==> src/rtl/imm_ext_pkg.sv <==
// Shared constants for the ID-stage immediate-extension arbiter.
// No logic; mode encodings and requester indices only.
// Not applicable (package).
package imm_ext_pkg;

    // Extension mode encodings
    localparam logic [1:0] MODE_SEXT = 2'b00;
    localparam logic [1:0] MODE_ZEXT = 2'b01;
    localparam logic [1:0] MODE_LUI  = 2'b10;
    localparam logic [1:0] MODE_BOFF = 2'b11;

    // Requester indices as reported on rsp_src
    localparam logic REQ_ALU = 1'b0;
    localparam logic REQ_BR  = 1'b1;

endpackage

==> src/rtl/imm_ext_core.sv <==
// Extends a 16-bit immediate to 32 bits according to a 2-bit mode.
// Latency: purely combinational, zero cycles.
// Backpressure: none; output follows input.
module imm_ext_core
    import imm_ext_pkg::*;
(
    input  logic [15:0] imm,
    input  logic [1:0]  mode,
    output logic [31:0] out
);

    // Select the extension; branch offsets are word-aligned so shifted left by two
    always_comb begin
        out = 32'h0000_0000;
        case (mode)
            MODE_SEXT: out = {{16{imm[15]}}, imm};
            MODE_ZEXT: out = {16'h0000, imm};
            MODE_LUI:  out = {imm, 16'h0000};
            MODE_BOFF: out = {{14{imm[15]}}, imm, 2'b00};
            default:   out = 32'h0000_0000;
        endcase
    end

endmodule

==> src/rtl/imm_ext_arbiter.sv <==
// Round-robin arbiter sharing one immediate extender between ALU and branch requesters.
// Latency: request accepted in cycle t is presented on rsp_* in cycle t+1.
// Backpressure: readys drop and all state freezes while rsp_valid=1 and rsp_ready=0.
module imm_ext_arbiter
    import imm_ext_pkg::*;
#(
    parameter int TAG_W = 4,
    parameter int CNT_W = 8
)
(
    input  logic             Clk,
    input  logic             Reset,
    input  logic             req0_valid,
    output logic             req0_ready,
    input  logic [15:0]      req0_imm,
    input  logic [1:0]       req0_mode,
    input  logic [TAG_W-1:0] req0_tag,
    input  logic             req1_valid,
    output logic             req1_ready,
    input  logic [15:0]      req1_imm,
    input  logic [1:0]       req1_mode,
    input  logic [TAG_W-1:0] req1_tag,
    output logic             rsp_valid,
    input  logic             rsp_ready,
    output logic [31:0]      rsp_data,
    output logic             rsp_src,
    output logic [TAG_W-1:0] rsp_tag,
    output logic [CNT_W-1:0] grant_cnt0,
    output logic [CNT_W-1:0] grant_cnt1
);

    localparam logic [CNT_W-1:0] CNT_MAX = {CNT_W{1'b1}};

    logic             can_accept;
    logic             gnt0;
    logic             gnt1;
    logic             ptr;
    logic [15:0]      sel_imm;
    logic [1:0]       sel_mode;
    logic [TAG_W-1:0] sel_tag;
    logic [31:0]      ext_dat;

    // Grant decision: a lone requester wins, contention goes to the pointer; no grant in reset
    always_comb begin
        can_accept = !rsp_valid || rsp_ready;
        gnt0       = 1'b0;
        gnt1       = 1'b0;
        if (!Reset && can_accept) begin
            if (req0_valid && req1_valid) begin
                gnt0 = (ptr == REQ_ALU);
                gnt1 = (ptr == REQ_BR);
            end else begin
                gnt0 = req0_valid;
                gnt1 = req1_valid;
            end
        end
    end

    assign req0_ready = gnt0;
    assign req1_ready = gnt1;

    // Steer the granted request into the single shared extender
    always_comb begin
        sel_imm  = req0_imm;
        sel_mode = req0_mode;
        sel_tag  = req0_tag;
        if (gnt1) begin
            sel_imm  = req1_imm;
            sel_mode = req1_mode;
            sel_tag  = req1_tag;
        end
    end

    imm_ext_core u_core (
        .imm  (sel_imm),
        .mode (sel_mode),
        .out  (ext_dat)
    );

    // Response register, round-robin pointer and saturating grant counters
    always_ff @(posedge Clk) begin
        if (Reset) begin
            rsp_valid  <= 1'b0;
            rsp_data   <= 32'h0000_0000;
            rsp_src    <= REQ_ALU;
            rsp_tag    <= '0;
            ptr        <= REQ_ALU;
            grant_cnt0 <= '0;
            grant_cnt1 <= '0;
        end else if (can_accept) begin
            rsp_valid <= gnt0 || gnt1;
            if (gnt0 || gnt1) begin
                rsp_data <= ext_dat;
                rsp_src  <= gnt1 ? REQ_BR : REQ_ALU;
                rsp_tag  <= sel_tag;
                // Pointer always moves to the other requester after any grant
                ptr      <= gnt1 ? REQ_ALU : REQ_BR;
            end
            if (gnt0 && grant_cnt0 != CNT_MAX) begin
                grant_cnt0 <= grant_cnt0 + CNT_W'(1);
            end
            if (gnt1 && grant_cnt1 != CNT_MAX) begin
                grant_cnt1 <= grant_cnt1 + CNT_W'(1);
            end
        end
    end

endmodule

==> config.mk <==
export PLATFORM = asap7
export DESIGN_NAME = imm_ext_arbiter
export DESIGN_NICKNAME = d
export VERILOG_FILES = /design/src/rtl/imm_ext_pkg.sv /design/src/rtl/imm_ext_core.sv /design/src/rtl/imm_ext_arbiter.sv
export SDC_FILE = /design/constraint.sdc
export NUM_CORES = 1
export LEC_CHECK = 0
export ABC_AREA = 1
export ABC_CLOCK_PERIOD_IN_PS = 610
export BUFFER_PORTS_ARGS = -buffer_cell BUFx3_ASAP7_75t_R
export CORE_ASPECT_RATIO = 1.75
export CORE_MARGIN = 1
export CORE_UTILIZATION = 25
export CORNER = WC
export DETAILED_ROUTE_END_ITERATION = 8
export PLACE_DENSITY = 0.48
export SLEW_MARGIN = 0
export SYNTH_ARGS = -nofsm -noshare
export SYNTH_HDL_FRONTEND = slang
export SYNTH_SLANG_ARGS = --single-unit
==> constraint.sdc <==
# times in ps, capacitances in fF
create_clock -name Clk -period 610 [get_ports Clk]
set_input_delay 91.5 -clock Clk [delete_from_list [all_inputs] [get_ports Clk]]
set_output_delay 91.5 -clock Clk [all_outputs]
set_load 5 [all_outputs]
==> results of run 1 <==
-- worst reg2reg max path, stage by stage (launching register included) --
cell,delay (ps)
DFFHQNx1,105
OAI21x1,48
BUFx2,48
INVx4,19
NAND2x2,52
OAI21x1,49
NOR2x2,71
INVx2,30
NAND2x2,66
AOI21x1,33
-- through the flow --
step,cells,utilization,hold WS (ps),setup WS (ps),power [µW]
4_1_cts,667,0.317,26.5,9.78,206
3_5_place_dp,659,0.313,89.4,42.6,164
3_3_place_gp,659,0.313,88.3,47.5,164
2_1_floorplan,430,-,86.0,81.1,145
6_report,672,0.319,27.1,39.8,204
5_1_grt,672,0.319,25.3,15.9,212
-- report_power, final --
| part | switching (µW) | internal (µW) |
|---|---|---|
| clock network | 29.3 | 14.8 |
| registers | 2.80 | 90.7 |
| logic | 40.7 | 25.2 |
| total | 72.8 | 131 |
-- cells by family (layout without fill, tap and decap cells) --
family          count (synthesis)  in the layout
compound gates                153            153
simple gates                  119            119
buf+inv                        95            199
flops                          55             55
xor+xnor                        8              8
-- layer usage --
metal / share of wire / global-route usage / up-vias
M1: - / - / 1568
M2: 0.34 / 0.110 / 1980
M3: 0.55 / 0.137 / 151
M4: 0.054 / 0.0148 / 59
M5: 0.057 / 0.0264 / 2
M6: 0 / 0 / 0
M7: 0 / 0 / -
-- synthesized netlist by cell type (all sizes together) --
library cell and instances:
AOI21 86, NAND2 74, INV 73, DFFHQN 55, OAI21 28, AO21 22
BUF 22, NOR2 19, AND2 15, OA21 14, XOR2 8, AND3 5
NAND3 2, NOR3 2, AND4 1, AO32 1, AOI211 1, OA211 1
OR2 1
-- layout make-up --
type / count / area (µm²)
timing repair buffer: 118 / 10.2
multi-input combinational: 280 / 29.2
sequential: 55 / 16.0
clock buffer: 6 / 0.583
tap: 138 / 4.02
inverter: 73 / 3.28
clock inverter: 2 / 0.204
fill: 1050 / 136
-- flip-flops by register name (all words and copies together), names as in the netlist --
name and flops:
grant_cnt1 8, rsp_tag 4, rsp_data 32, ptr 1, rsp_src 1, rsp_valid 1, grant_cnt0 8
-- timing repair --
item | CTS | global route
hold buffers | 0 | 0
setup endpoints to repair | 0 | 1
setup buffers | 0 | 5
endpoints found under the hold margin | 0 | 0
-- worst max-delay path by stage --
stage                                           end  cells past startpoint  slack [ps]                    from
final                                    req1_ready                      5          40        ptr$_SDFFE_PP0P_
after global routing                     req1_ready                      5          16        ptr$_SDFFE_PP0P_
after CTS                                req1_ready                      4          10  rsp_valid$_SDFFE_PP0P_
after detailed placement  rsp_data[25]$_SDFFE_PP0P_                     10          43                   Reset
after global placement     rsp_data[4]$_SDFFE_PP0P_                      9          47                   Reset
after floorplan           rsp_data[21]$_SDFFE_PP0P_                     11          81                   Reset
==> impl_table.tex, run 1 <==
\begin{tabular}{lr}
\hline
Metric & Value \\
\hline
\multicolumn{2}{l}{\textbf{Routing}} \\
\quad Drt pass-1 iters & 4 \\
\quad Antenna viol nets, final & 0 \\
\quad Number of DRC markers in iteration 0 & 42 \\
\quad M3 Wirelength & 700 µm \\
\quad Drc violations & 0 \\
\quad Total M4 wirelength after detailed routing & 69 µm \\
\quad Via-per-instance ratio & roughly 5.6 \\
\quad Vias after detailed routing & roughly 3.8k \\
\quad Wire length on M2 & 434 µm \\
\quad Post-DR wirelength/cell & 1.90 µm \\
\quad Final routed wirelength across all metal layers & between 1000 and 1500 µm \\
\multicolumn{2}{l}{\textbf{Global route}} \\
\quad Vias in the first global route & 3879 \\
\quad GRT Residual Overflow & 0 \\
\quad Largest net degree at the start of global routing & 36 \\
\quad Global-route wire length before repair & between 2000 and 2500 µm \\
\quad Overall global routing resource usage & 0.0598 \\
\multicolumn{2}{l}{\textbf{Worst setup path}} \\
\quad Endpoint class of the critical path & output port \\
\quad Start of the worst register-to-register path & rsp\_valid\$\_SDFFE\_PP0P\_ \\
\quad Setup slack of the most critical reg-to-reg path & 87 ps \\
\quad Critical path's slowest cell & DFFHQNx1 \\
\quad Buf/Inv on CP & 3 \\
\quad RR Endpoint & rsp\_data[20]\$\_SDFFE\_PP0P\_ \\
\quad Worst Path Max Fanout & 17 \\
\quad List of cells traversed by the critical path & INVx1, OAI21x1, NOR2x1, BUFx2, BUFx3 \\
\quad Max incr delay on CP & 100 ps \\
\quad Worst endpoint required time & 519 ps \\
\quad Nature of the critical path startpoint & register \\
\quad Kind of cell adding the most delay to the critical path & buffers and inverters \\
\quad Worst Reg-to-Reg Cells & 9 \\
\quad Critical path type & register to output port \\
\quad Data arrival time at the worst-slack endpoint & roughly 480 ps \\
\multicolumn{2}{l}{\textbf{Min path}} \\
\quad Worst hold-check path type & input pin to register \\
\quad Startpoint of the worst hold path & Reset \\
\quad Hold-critical path endpoint & rsp\_data[0]\$\_SDFFE\_PP0P\_ \\
\quad Hold path cells & 2 \\
\multicolumn{2}{l}{\textbf{Floorplanning}} \\
\quad Number of standard-cell rows in the floorplan & 69 \\
\quad Die span in y & around 21 µm \\
\quad Floorplan die width & 12.7 µm \\
\quad Overall die area & 264 µm² \\
\quad Initial cell density of the core & 0.253 \\
\quad I/O pin total & 105 \\
\quad Standard cell core area & around 200 µm² \\
\multicolumn{2}{l}{\textbf{STA}} \\
\quad Worst slew margin & 0.335 \\
\quad Max Fclk & 1750 MHz \\
\quad Final slew viol count & 0 \\
\quad Period utilization & 0.935 \\
\quad Fin. Hold Viols & 0 \\
\quad Setup skew after layout & 8.54 ps \\
\quad Crit path time final & 570 ps \\
\quad Setup-failing EPs final & 0 \\
\quad Setup repair after global routing missed its margin & no \\
\quad Total Negative Setup Slacks & 0 ps \\
\quad Slew at the pin with the worst max-slew slack & 213 ps \\
\multicolumn{2}{l}{\textbf{Clock network}} \\
\quad H-tree depth reported by CTS & 2 \\
\quad Number of buffers created by CTS & 5 \\
\quad Max Buffers Root-to-Sink & 2 \\
\quad Clock tree sinks & 55 \\
\quad Reg clk slew, reported paths & 51 ps \\
\quad Later-pin clock latency in the skew report & 89 ps \\
\quad CTS-repair resized insts & 0 \\
\quad TritonCTS clock tree & built \\
\quad Clock root buffer & BUFx4 \\
\multicolumn{2}{l}{\textbf{Synth}} \\
\quad Mapped Nets & 479 \\
\quad Yosys top cell by area & DFFHQNx1 \\
\quad Adder-cell share of the synthesized area & 0 \\
\quad Average instance area after synthesis & approximately 0.12 µm² \\
\quad Portion of synthesized cell area occupied by the leading cell type & 0.319 \\
\quad Post-synthesis register bit count & 55 \\
\quad Synthesized cell area & 50.3 µm² \\
\quad Leading post-synthesis cells by cell area & DFFHQNx1, AOI21x1, NAND2x1 \\
\quad Cells after synthesis & 430 \\
\quad Combinational family with the most area after synthesis & compound AO/OA/AOI/OAI gates \\
\quad Area share of xor/xnor cells in the synthesized design & 0.0255 \\
\quad Sequential share of the synthesized area & 0.319 \\
\quad Compound-gate portion of the synthesized area & 0.339 \\
\quad Fraction of the mapped netlist area in simple logic gates & 0.216 \\
\quad Unique cell type count in the Yosys netlist & 26 \\
\quad Count of yosys warnings during synthesis & 1 \\
\multicolumn{2}{l}{\textbf{Layout}} \\
\quad Fraction of layout instances using a drive strength above 1 & 0.320 \\
\quad Final instance area & 63.6 µm² \\
\quad Post-synthesis to final-layout area growth & 26.2\% \\
\quad Antenna diode count & 0 \\
\quad Number of nets in the finished design & 582 \\
\quad Most common library cell in the layout ignoring fill and taps & BUFx3 \\
\quad Most used cells in the layout excluding fill and tap cells & BUFx3, AOI21x1, NAND2x1 \\
\multicolumn{2}{l}{\textbf{Pwr}} \\
\quad Peak supply drop & 940 µV \\
\quad Pwr per Cell Area & 3210 nW/µm² \\
\quad Total leakage power & $\sim$0.79 µW \\
\multicolumn{2}{l}{\textbf{Place}} \\
\quad Number of buffers inserted by port buffering & 104 \\
\quad Placed Area & around 62 µm² \\
\quad Placer's final routability congestion estimate & 0.520 \\
\quad Half-perimeter wire length of the detailed placement result & 1060 µm \\
\multicolumn{2}{l}{\textbf{Outcome}} \\
\quad Status & finished clean \\
\multicolumn{2}{l}{\textbf{Run}} \\
\quad Maximum capacitance violations & 0 \\
\hline
\end{tabular}
Power figures use the tool's default switching activity.
==> run 2: changes to the inputs <==
--- a/config.mk
+++ b/config.mk
@@ -8,12 +8,14 @@
 export ABC_AREA = 1
 export ABC_CLOCK_PERIOD_IN_PS = 610
 export BUFFER_PORTS_ARGS = -buffer_cell BUFx3_ASAP7_75t_R
+export CELL_PAD_IN_SITES_DETAIL_PLACEMENT = 1
+export CELL_PAD_IN_SITES_GLOBAL_PLACEMENT = 1
 export CORE_ASPECT_RATIO = 1.75
 export CORE_MARGIN = 1
 export CORE_UTILIZATION = 25
 export CORNER = WC
 export DETAILED_ROUTE_END_ITERATION = 8
-export PLACE_DENSITY = 0.48
+export PLACE_DENSITY = 0.59
 export SLEW_MARGIN = 0
 export SYNTH_ARGS = -nofsm -noshare
 export SYNTH_HDL_FRONTEND = slang
==> run 2 against run 1 <==
Hold slack gained 13 ps; global-route usage is 0.29 points higher; clock-buffer cell count down 1; register-to-register slack improved by 26 ps; power decreased by 0.14%; clock skew fell by 1.9 ps; critical endpoint unchanged; sequential cell count stayed put; clock power about the same.
==> impl_table.tex, run 2 (same netlist as run 1, synthesis figures left out) <==
\begin{tabular}{lr}
\hline
Metric & Value \\
\hline
\multicolumn{2}{l}{\textbf{Outcome}} \\
\quad Status & finished clean \\
\multicolumn{2}{l}{\textbf{Worst setup path}} \\
\quad Instance count on the critical path & 5 \\
\quad Critical path type & register to output port \\
\quad Worst Path Max Fanout & 18 \\
\quad First element of the critical path & rsp\_valid\$\_SDFFE\_PP0P\_ \\
\quad RR Endpoint & rsp\_data[24]\$\_SDFFE\_PP0P\_ \\
\quad Worst setup endpoint & req1\_ready \\
\quad Kind of cell adding the most delay to the critical path & buffers and inverters \\
\quad Worst Reg-to-Reg Cells & 8 \\
\quad Max incr delay on CP & 105 ps \\
\quad Nature of the critical path startpoint & register \\
\quad Data arrival time at the worst-slack endpoint & 455 ps \\
\quad Critical path's slowest cell & DFFHQNx1 \\
\quad Setup slack of the most critical reg-to-reg path & 113 ps \\
\quad Worst endpoint required time & 519 ps \\
\quad List of cells traversed by the critical path & OAI21x1, BUFx2, NOR2x1, BUFx3, BUFx3 \\
\quad Endpoint class of the critical path & output port \\
\quad Start of the worst register-to-register path & rsp\_valid\$\_SDFFE\_PP0P\_ \\
\quad Crit path top cell by count & BUFx3 \\
\quad Buf/Inv on CP & 3 \\
\multicolumn{2}{l}{\textbf{STA}} \\
\quad Total Negative Setup Slacks & 0 ps \\
\quad Max Fclk & 1830 MHz \\
\quad Final slew viol count & 0 \\
\quad Period utilization & 0.896 \\
\quad Worst slew margin & 0.365 \\
\quad Setup repair after global routing missed its margin & no \\
\quad Crit path time final & 547 ps \\
\quad Slew at the pin with the worst max-slew slack & 203 ps \\
\quad Fin. Hold Viols & 0 \\
\quad Setup skew after layout & 6.63 ps \\
\quad Setup-failing EPs final & 0 \\
\multicolumn{2}{l}{\textbf{Layout}} \\
\quad Sequential cell area & 16.0 µm² \\
\quad Number of nets in the finished design & 576 \\
\quad Regs by FF count & rsp\_data x32, grant\_cnt0 x8, grant\_cnt1 x8 \\
\quad Final core occ & 0.317 \\
\quad Fraction of layout instances using a drive strength above 1 & 0.313 \\
\quad Max reg flops & 32 \\
\quad Most used cells in the layout excluding fill and tap cells & BUFx3, AOI21x1, NAND2x1 \\
\quad Final instance area & 63.1 µm² \\
\quad Register containing the most flip-flops in the final layout & rsp\_data \\
\quad Number of filler instances in the final layout & 1192 \\
\quad Antenna diode count & 0 \\
\quad Area of combinational cells with multiple inputs & 29.2 µm² \\
\quad Most common library cell in the layout ignoring fill and taps & BUFx3 \\
\quad Post-synthesis to final-layout area growth & 25.4\% \\
\multicolumn{2}{l}{\textbf{Routing}} \\
\quad Drt pass-1 iters & 2 \\
\quad Via-per-instance ratio & around 5.7 \\
\quad Vias after detailed routing & 3782 \\
\quad Final routed wirelength across all metal layers & roughly 1300 µm \\
\quad Number of DRC markers in iteration 0 & 51 \\
\quad M3 Wirelength & approximately 750 µm \\
\quad Wire length on M2 & 429 µm \\
\quad Post-DR wirelength/cell & just under 2 µm \\
\quad Total M4 wirelength after detailed routing & 78 µm \\
\quad Antenna viol nets, final & 0 \\
\quad Drc violations & 0 \\
\multicolumn{2}{l}{\textbf{Pwr}} \\
\quad Clock network fraction of design power & 0.217 \\
\quad Int Pwr & roughly 130 µW \\
\quad Peak supply drop & $\sim$1000 µV \\
\quad Pwr per Cell Area & between 3000 and 4000 nW/µm² \\
\quad Fraction of power consumed by combinational cells & 0.324 \\
\quad Sequential fraction of design power & 0.459 \\
\quad Switching power share of the total & 0.360 \\
\quad Total leakage power & between 0.7 and 0.8 µW \\
\quad Net load switching power & between 70 and 80 µW \\
\multicolumn{2}{l}{\textbf{Clock network}} \\
\quad Later-pin clock latency in the skew report & 90 ps \\
\quad Clock tree sinks & between 50 and 60 \\
\quad TritonCTS clock tree & built \\
\quad Reg clk slew, reported paths & about 50 ps \\
\quad CTS-repair resized insts & 0 \\
\quad Number of buffers created by CTS & 5 \\
\quad Number of hold-repair buffers added at the cts stage & 0 \\
\quad Max Buffers Root-to-Sink & 2 \\
\quad Clock root buffer & BUFx4 \\
\quad H-tree depth reported by CTS & 2 \\
\quad Post-CTS Setup Bufs & 0 \\
\multicolumn{2}{l}{\textbf{Run}} \\
\quad Maximum capacitance violations & 0 \\
\multicolumn{2}{l}{\textbf{Floorplanning}} \\
\quad Standard cell core area & 199 µm² \\
\quad Initial cell density of the core & 0.253 \\
\quad Floorplan die width & 12.7 µm \\
\quad I/O pin total & 105 \\
\quad Die span in y & 20.8 µm \\
\quad Number of standard-cell rows in the floorplan & 69 \\
\quad Overall die area & 264 µm² \\
\multicolumn{2}{l}{\textbf{Place}} \\
\quad Number of buffers inserted by port buffering & $\sim$100 \\
\quad Placer's final routability congestion estimate & 0.507 \\
\quad Placed Area & 62.3 µm² \\
\quad Half-perimeter wire length of the detailed placement result & 1080 µm \\
\multicolumn{2}{l}{\textbf{Min path}} \\
\quad Worst hold-check path type & input pin to register \\
\multicolumn{2}{l}{\textbf{Global route}} \\
\quad GRT Residual Overflow & 0 \\
\quad Largest net degree at the start of global routing & 43 \\
\quad Overall global routing resource usage & 0.0627 \\
\quad Global-route wire length before repair & around 2100 µm \\
\quad Vias in the first global route & approximately 4k \\
\hline
\end{tabular}
==> run 2: cell count changes in the layout (fill, tap and decap cells not counted) <==
cell / previous run / this run
INVx6: 0 / 1
BUFx2: 12 / 5
INVx5: 2 / 1
INVx3: 1 / 2
==> run 2: how the worst min path moves through the flow <==
stage                                     from                    endpoint  slack, ps  cells past startpoint
floorplan           grant_cnt1[7]$_SDFFE_PP0P_  grant_cnt1[7]$_SDFFE_PP0P_         86                      1
global placement    grant_cnt1[7]$_SDFFE_PP0P_  grant_cnt1[7]$_SDFFE_PP0P_         91                      1
detailed placement  grant_cnt1[7]$_SDFFE_PP0P_  grant_cnt1[7]$_SDFFE_PP0P_         91                      1
CTS                                  rsp_ready      rsp_valid$_SDFFE_PP0P_         39                      3
global route                         rsp_ready      rsp_valid$_SDFFE_PP0P_         37                      3
finish                               rsp_ready      rsp_valid$_SDFFE_PP0P_         40                      3
==> run 2: final cells by class <==
| cell class | instances | share of cell area |
|---|---|---|
| Clock buffer | 5 | 0.00808 |
| Inverter | 73 | 0.0520 |
| Sequential cell | 55 | 0.254 |
| Clock inverter | 3 | 0.00462 |
| Timing Repair Buffer | 112 | 0.155 |
| Multi-Input combinational cell | 280 | 0.463 |
| Tap cell | 138 | 0.0637 |
==> run 2: through the flow <==
stage	worst slack, ps	hold WS [ps]	std cells	power, µW
global placement	50.8	90.7	658	164
global route	43.0	37.4	666	212
detailed placement	43.0	90.8	658	164
finish	63.2	40.0	666	204
floorplan	81.1	86.0	430	145
CTS	59.8	39.0	666	207
==> run 2: layer usage <==
layer  GRT usage  vias to the layer above  part of all wire
M7             0                        -                 0
M6             0                        0                 0
M5        0.0237                        0             0.048
M4        0.0175                       51             0.059
M3         0.150                      154              0.57
M2         0.109                     2021              0.32
M1             -                     1556                 -
==> run 2: worst min-delay path: stages <==
cell	delay [ps]
BUFx3	20
NOR2x1	12
OA21x2	34
==> run 2: power groups by stage <==
stage                     logic, µW  clock network (µW)  registers [µW]
after floorplan                48.4                   0            96.7
after global placement         66.7                   0            97.2
after detailed placement       67.1                   0            97.3
after CTS                      67.3                45.7            93.6
after global routing           69.9                48.0            93.9
final                          66.1                44.3            93.5
==> run 3: changes to the inputs <==
--- a/config.mk
+++ b/config.mk
@@ -6,7 +6,7 @@
 export NUM_CORES = 1
 export LEC_CHECK = 0
 export ABC_AREA = 1
-export ABC_CLOCK_PERIOD_IN_PS = 610
+export ABC_CLOCK_PERIOD_IN_PS = 600
 export BUFFER_PORTS_ARGS = -buffer_cell BUFx3_ASAP7_75t_R
 export CELL_PAD_IN_SITES_DETAIL_PLACEMENT = 1
 export CELL_PAD_IN_SITES_GLOBAL_PLACEMENT = 1
==> constraint.sdc (replaced) <==
# times in ps, capacitances in fF
create_clock -name Clk -period 600 [get_ports Clk]
set_input_delay 90 -clock Clk [delete_from_list [all_inputs] [get_ports Clk]]
set_output_delay 90 -clock Clk [all_outputs]
set_load 5 [all_outputs]
==> run 3 against run 2 <==
Global-route usage down 0.063 points; cell area up 1.1%; routed wire length about the same; sequential share of layout area down 0.28 points; cell count unchanged; sequential power up 2%; power up 14%; clock-buffer cell count up 2.
==> impl_table.tex, run 3 (same netlist as run 1, synthesis figures left out) <==
\begin{tabular}{lr}
\hline
Metric & Value \\
\hline
\multicolumn{2}{l}{\textbf{Global route}} \\
\quad Overall global routing resource usage & 0.0621 \\
\quad Vias in the first global route & 3899 \\
\quad Largest net degree at the start of global routing & 43 \\
\quad GRT Residual Overflow & 0 \\
\quad Global-route wire length before repair & 2070 µm \\
\multicolumn{2}{l}{\textbf{Clock network}} \\
\quad TritonCTS clock tree & built \\
\quad H-tree depth reported by CTS & 2 \\
\quad Clock tree sinks & 55 \\
\quad Clock root buffer & BUFx4 \\
\quad Number of hold-repair buffers added at the cts stage & 0 \\
\quad Post-CTS Setup Bufs & 0 \\
\quad Max Buffers Root-to-Sink & 2 \\
\quad CTS-repair resized insts & 0 \\
\quad Number of buffers created by CTS & 5 \\
\quad Later-pin clock latency in the skew report & roughly 89 ps \\
\quad Reg clk slew, reported paths & about 48 ps \\
\multicolumn{2}{l}{\textbf{Layout}} \\
\quad Post-synthesis to final-layout area growth & 26.8\% \\
\quad Register containing the most flip-flops in the final layout & rsp\_data \\
\quad Fraction of layout instances using a drive strength above 1 & 0.313 \\
\quad Most used cells in the layout excluding fill and tap cells & BUFx3, AOI21x1, NAND2x1 \\
\quad Number of nets in the finished design & 576 \\
\quad Sequential cell area & 16.0 µm² \\
\quad Area of combinational cells with multiple inputs & 29.2 µm² \\
\quad Antenna diode count & 0 \\
\quad Max reg flops & 32 \\
\quad Most common library cell in the layout ignoring fill and taps & BUFx3 \\
\quad Number of filler instances in the final layout & between 1k and 1.5k \\
\quad Regs by FF count & rsp\_data x32, grant\_cnt0 x8, grant\_cnt1 x8 \\
\multicolumn{2}{l}{\textbf{Worst setup path}} \\
\quad Endpoint class of the critical path & output port \\
\quad Critical path's slowest cell & DFFHQNx1 \\
\quad Data arrival time at the worst-slack endpoint & 457 ps \\
\quad Worst setup endpoint & req1\_ready \\
\quad Setup slack of the most critical reg-to-reg path & between 100 and 150 ps \\
\quad List of cells traversed by the critical path & OAI21x1, BUFx2, NOR2x1, BUFx3, BUFx3 \\
\quad Start of the worst register-to-register path & rsp\_valid\$\_SDFFE\_PP0P\_ \\
\quad Max incr delay on CP & 105 ps \\
\quad Buf/Inv on CP & 3 \\
\quad Worst Path Max Fanout & 18 \\
\quad Crit path top cell by count & BUFx3 \\
\quad Nature of the critical path startpoint & register \\
\quad Worst endpoint required time & 510 ps \\
\quad Worst Reg-to-Reg Cells & 8 \\
\quad Instance count on the critical path & 5 \\
\quad Critical path type & register to output port \\
\quad First element of the critical path & rsp\_valid\$\_SDFFE\_PP0P\_ \\
\quad RR Endpoint & rsp\_data[23]\$\_SDFFE\_PP0P\_ \\
\quad Kind of cell adding the most delay to the critical path & buffers and inverters \\
\multicolumn{2}{l}{\textbf{STA}} \\
\quad Fin. Hold Viols & 0 \\
\quad Worst hold slack across all endpoints & 41.1 ps \\
\quad Setup-failing EPs final & 0 \\
\quad Final slew viol count & 0 \\
\quad Crit path time final & 547 ps \\
\quad Setup repair after global routing missed its margin & no \\
\quad Worst slew margin & 0.354 \\
\quad Total Negative Setup Slacks & 0 ps \\
\quad Max Fclk & 1830 MHz \\
\quad Final setup margin & 52.8 ps \\
\quad Period utilization & 0.912 \\
\quad Setup skew after layout & 6.18 ps \\
\quad Slew at the pin with the worst max-slew slack & between 200 and 250 ps \\
\multicolumn{2}{l}{\textbf{Floorplanning}} \\
\quad Floorplan die width & roughly 13 µm \\
\quad Standard cell core area & 199 µm² \\
\quad Die span in y & 20.8 µm \\
\quad I/O pin total & 105 \\
\quad Overall die area & around 260 µm² \\
\quad Number of standard-cell rows in the floorplan & 69 \\
\quad Initial cell density of the core & 0.253 \\
\multicolumn{2}{l}{\textbf{Pwr}} \\
\quad Sequential fraction of design power & 0.410 \\
\quad Int Pwr & between 150 and 200 µW \\
\quad Pwr per Cell Area & about 3600 nW/µm² \\
\quad Switching power share of the total & 0.321 \\
\quad Net load switching power & between 70 and 80 µW \\
\quad Overall power of the completed layout & 232 µW \\
\quad Total leakage power & 0.798 µW \\
\quad Fraction of power consumed by combinational cells & 0.289 \\
\quad Clock network fraction of design power & 0.300 \\
\quad Peak supply drop & 1280 µV \\
\multicolumn{2}{l}{\textbf{Routing}} \\
\quad Via-per-instance ratio & 5.72 \\
\quad Antenna viol nets, final & 0 \\
\quad M3 Wirelength & 757 µm \\
\quad Drc violations & 0 \\
\quad Final routed wirelength across all metal layers & 1320 µm \\
\quad Post-DR wirelength/cell & 1.98 µm \\
\quad Vias after detailed routing & 3812 \\
\quad Number of DRC markers in iteration 0 & 27 \\
\quad Wire length on M2 & 444 µm \\
\quad Total M4 wirelength after detailed routing & 65 µm \\
\quad Drt pass-1 iters & 2 \\
\multicolumn{2}{l}{\textbf{Place}} \\
\quad Placer's final routability congestion estimate & 0.507 \\
\quad Half-perimeter wire length of the detailed placement result & 1090 µm \\
\quad Place WS & 34.3 ps \\
\quad Number of buffers inserted by port buffering & 104 \\
\multicolumn{2}{l}{\textbf{Min path}} \\
\quad Worst hold-check path type & input pin to register \\
\quad Startpoint of the worst hold path & rsp\_ready \\
\multicolumn{2}{l}{\textbf{Outcome}} \\
\quad Status & finished clean \\
\multicolumn{2}{l}{\textbf{Run}} \\
\quad Maximum capacitance violations & 0 \\
\hline
\end{tabular}
## run 3: cell types whose count changed in the layout (fill, tap and decap cells not counted), sizes merged
cell,change
BUF,+2
INV,-2
## run 3: tightest hold or removal path: cells and delay by family
kind                   cells  cell delay [ps]
AO/OA/AOI/OAI              1               34
AND/OR/NAND/NOR            1               12
buffers and inverters      1               20
## run 3: worst min-delay path by stage
stage / endpoint / slack (ps) / depth (start not counted)
detailed placement: grant_cnt1[7]$_SDFFE_PP0P_ / 91 / 1
global route: rsp_valid$_SDFFE_PP0P_ / 37 / 3
CTS: rsp_valid$_SDFFE_PP0P_ / 38 / 3
finish: rsp_valid$_SDFFE_PP0P_ / 41 / 3
global placement: grant_cnt1[7]$_SDFFE_PP0P_ / 91 / 1
floorplan: grant_cnt1[7]$_SDFFE_PP0P_ / 86 / 1
## run 3: stage by stage
step                instance area, µm²  std cells   util
CTS                               63.8        666  0.320
global route                      63.8        666  0.320
finish                            63.8        666  0.320
detailed placement                62.3        658  0.313
floorplan                         50.3        430      -
global placement                  62.3        658  0.313
## run 3: cell type report
type,instances,share of cell area
multi-input cells,280,0.458
flip-flops and latches,55,0.251
repair buffers,112,0.153
well taps,138,0.0630
inverters,73,0.0514
clock buffers,7,0.0217
clock inverters,1,0.00183
## run 3: routing by layer
metal	vias to the layer above	share of wire	GRT usage
M7	-	0	0
M6	0	0	0
M5	0	0.042	0.0217
M4	54	0.049	0.0157
M3	151	0.57	0.149
M2	2051	0.34	0.110
M1	1556	-	-
## run 3: power groups by stage
stage	logic [µW]	registers, µW	clock network (µW)
3_5_place_dp	68.2	98.9	0
2_1_floorplan	49.2	98.3	0
3_3_place_gp	67.8	98.9	0
4_1_cts	68.4	95.2	70.9
5_1_grt	71.0	95.4	73.2
6_report	67.0	95.0	69.6
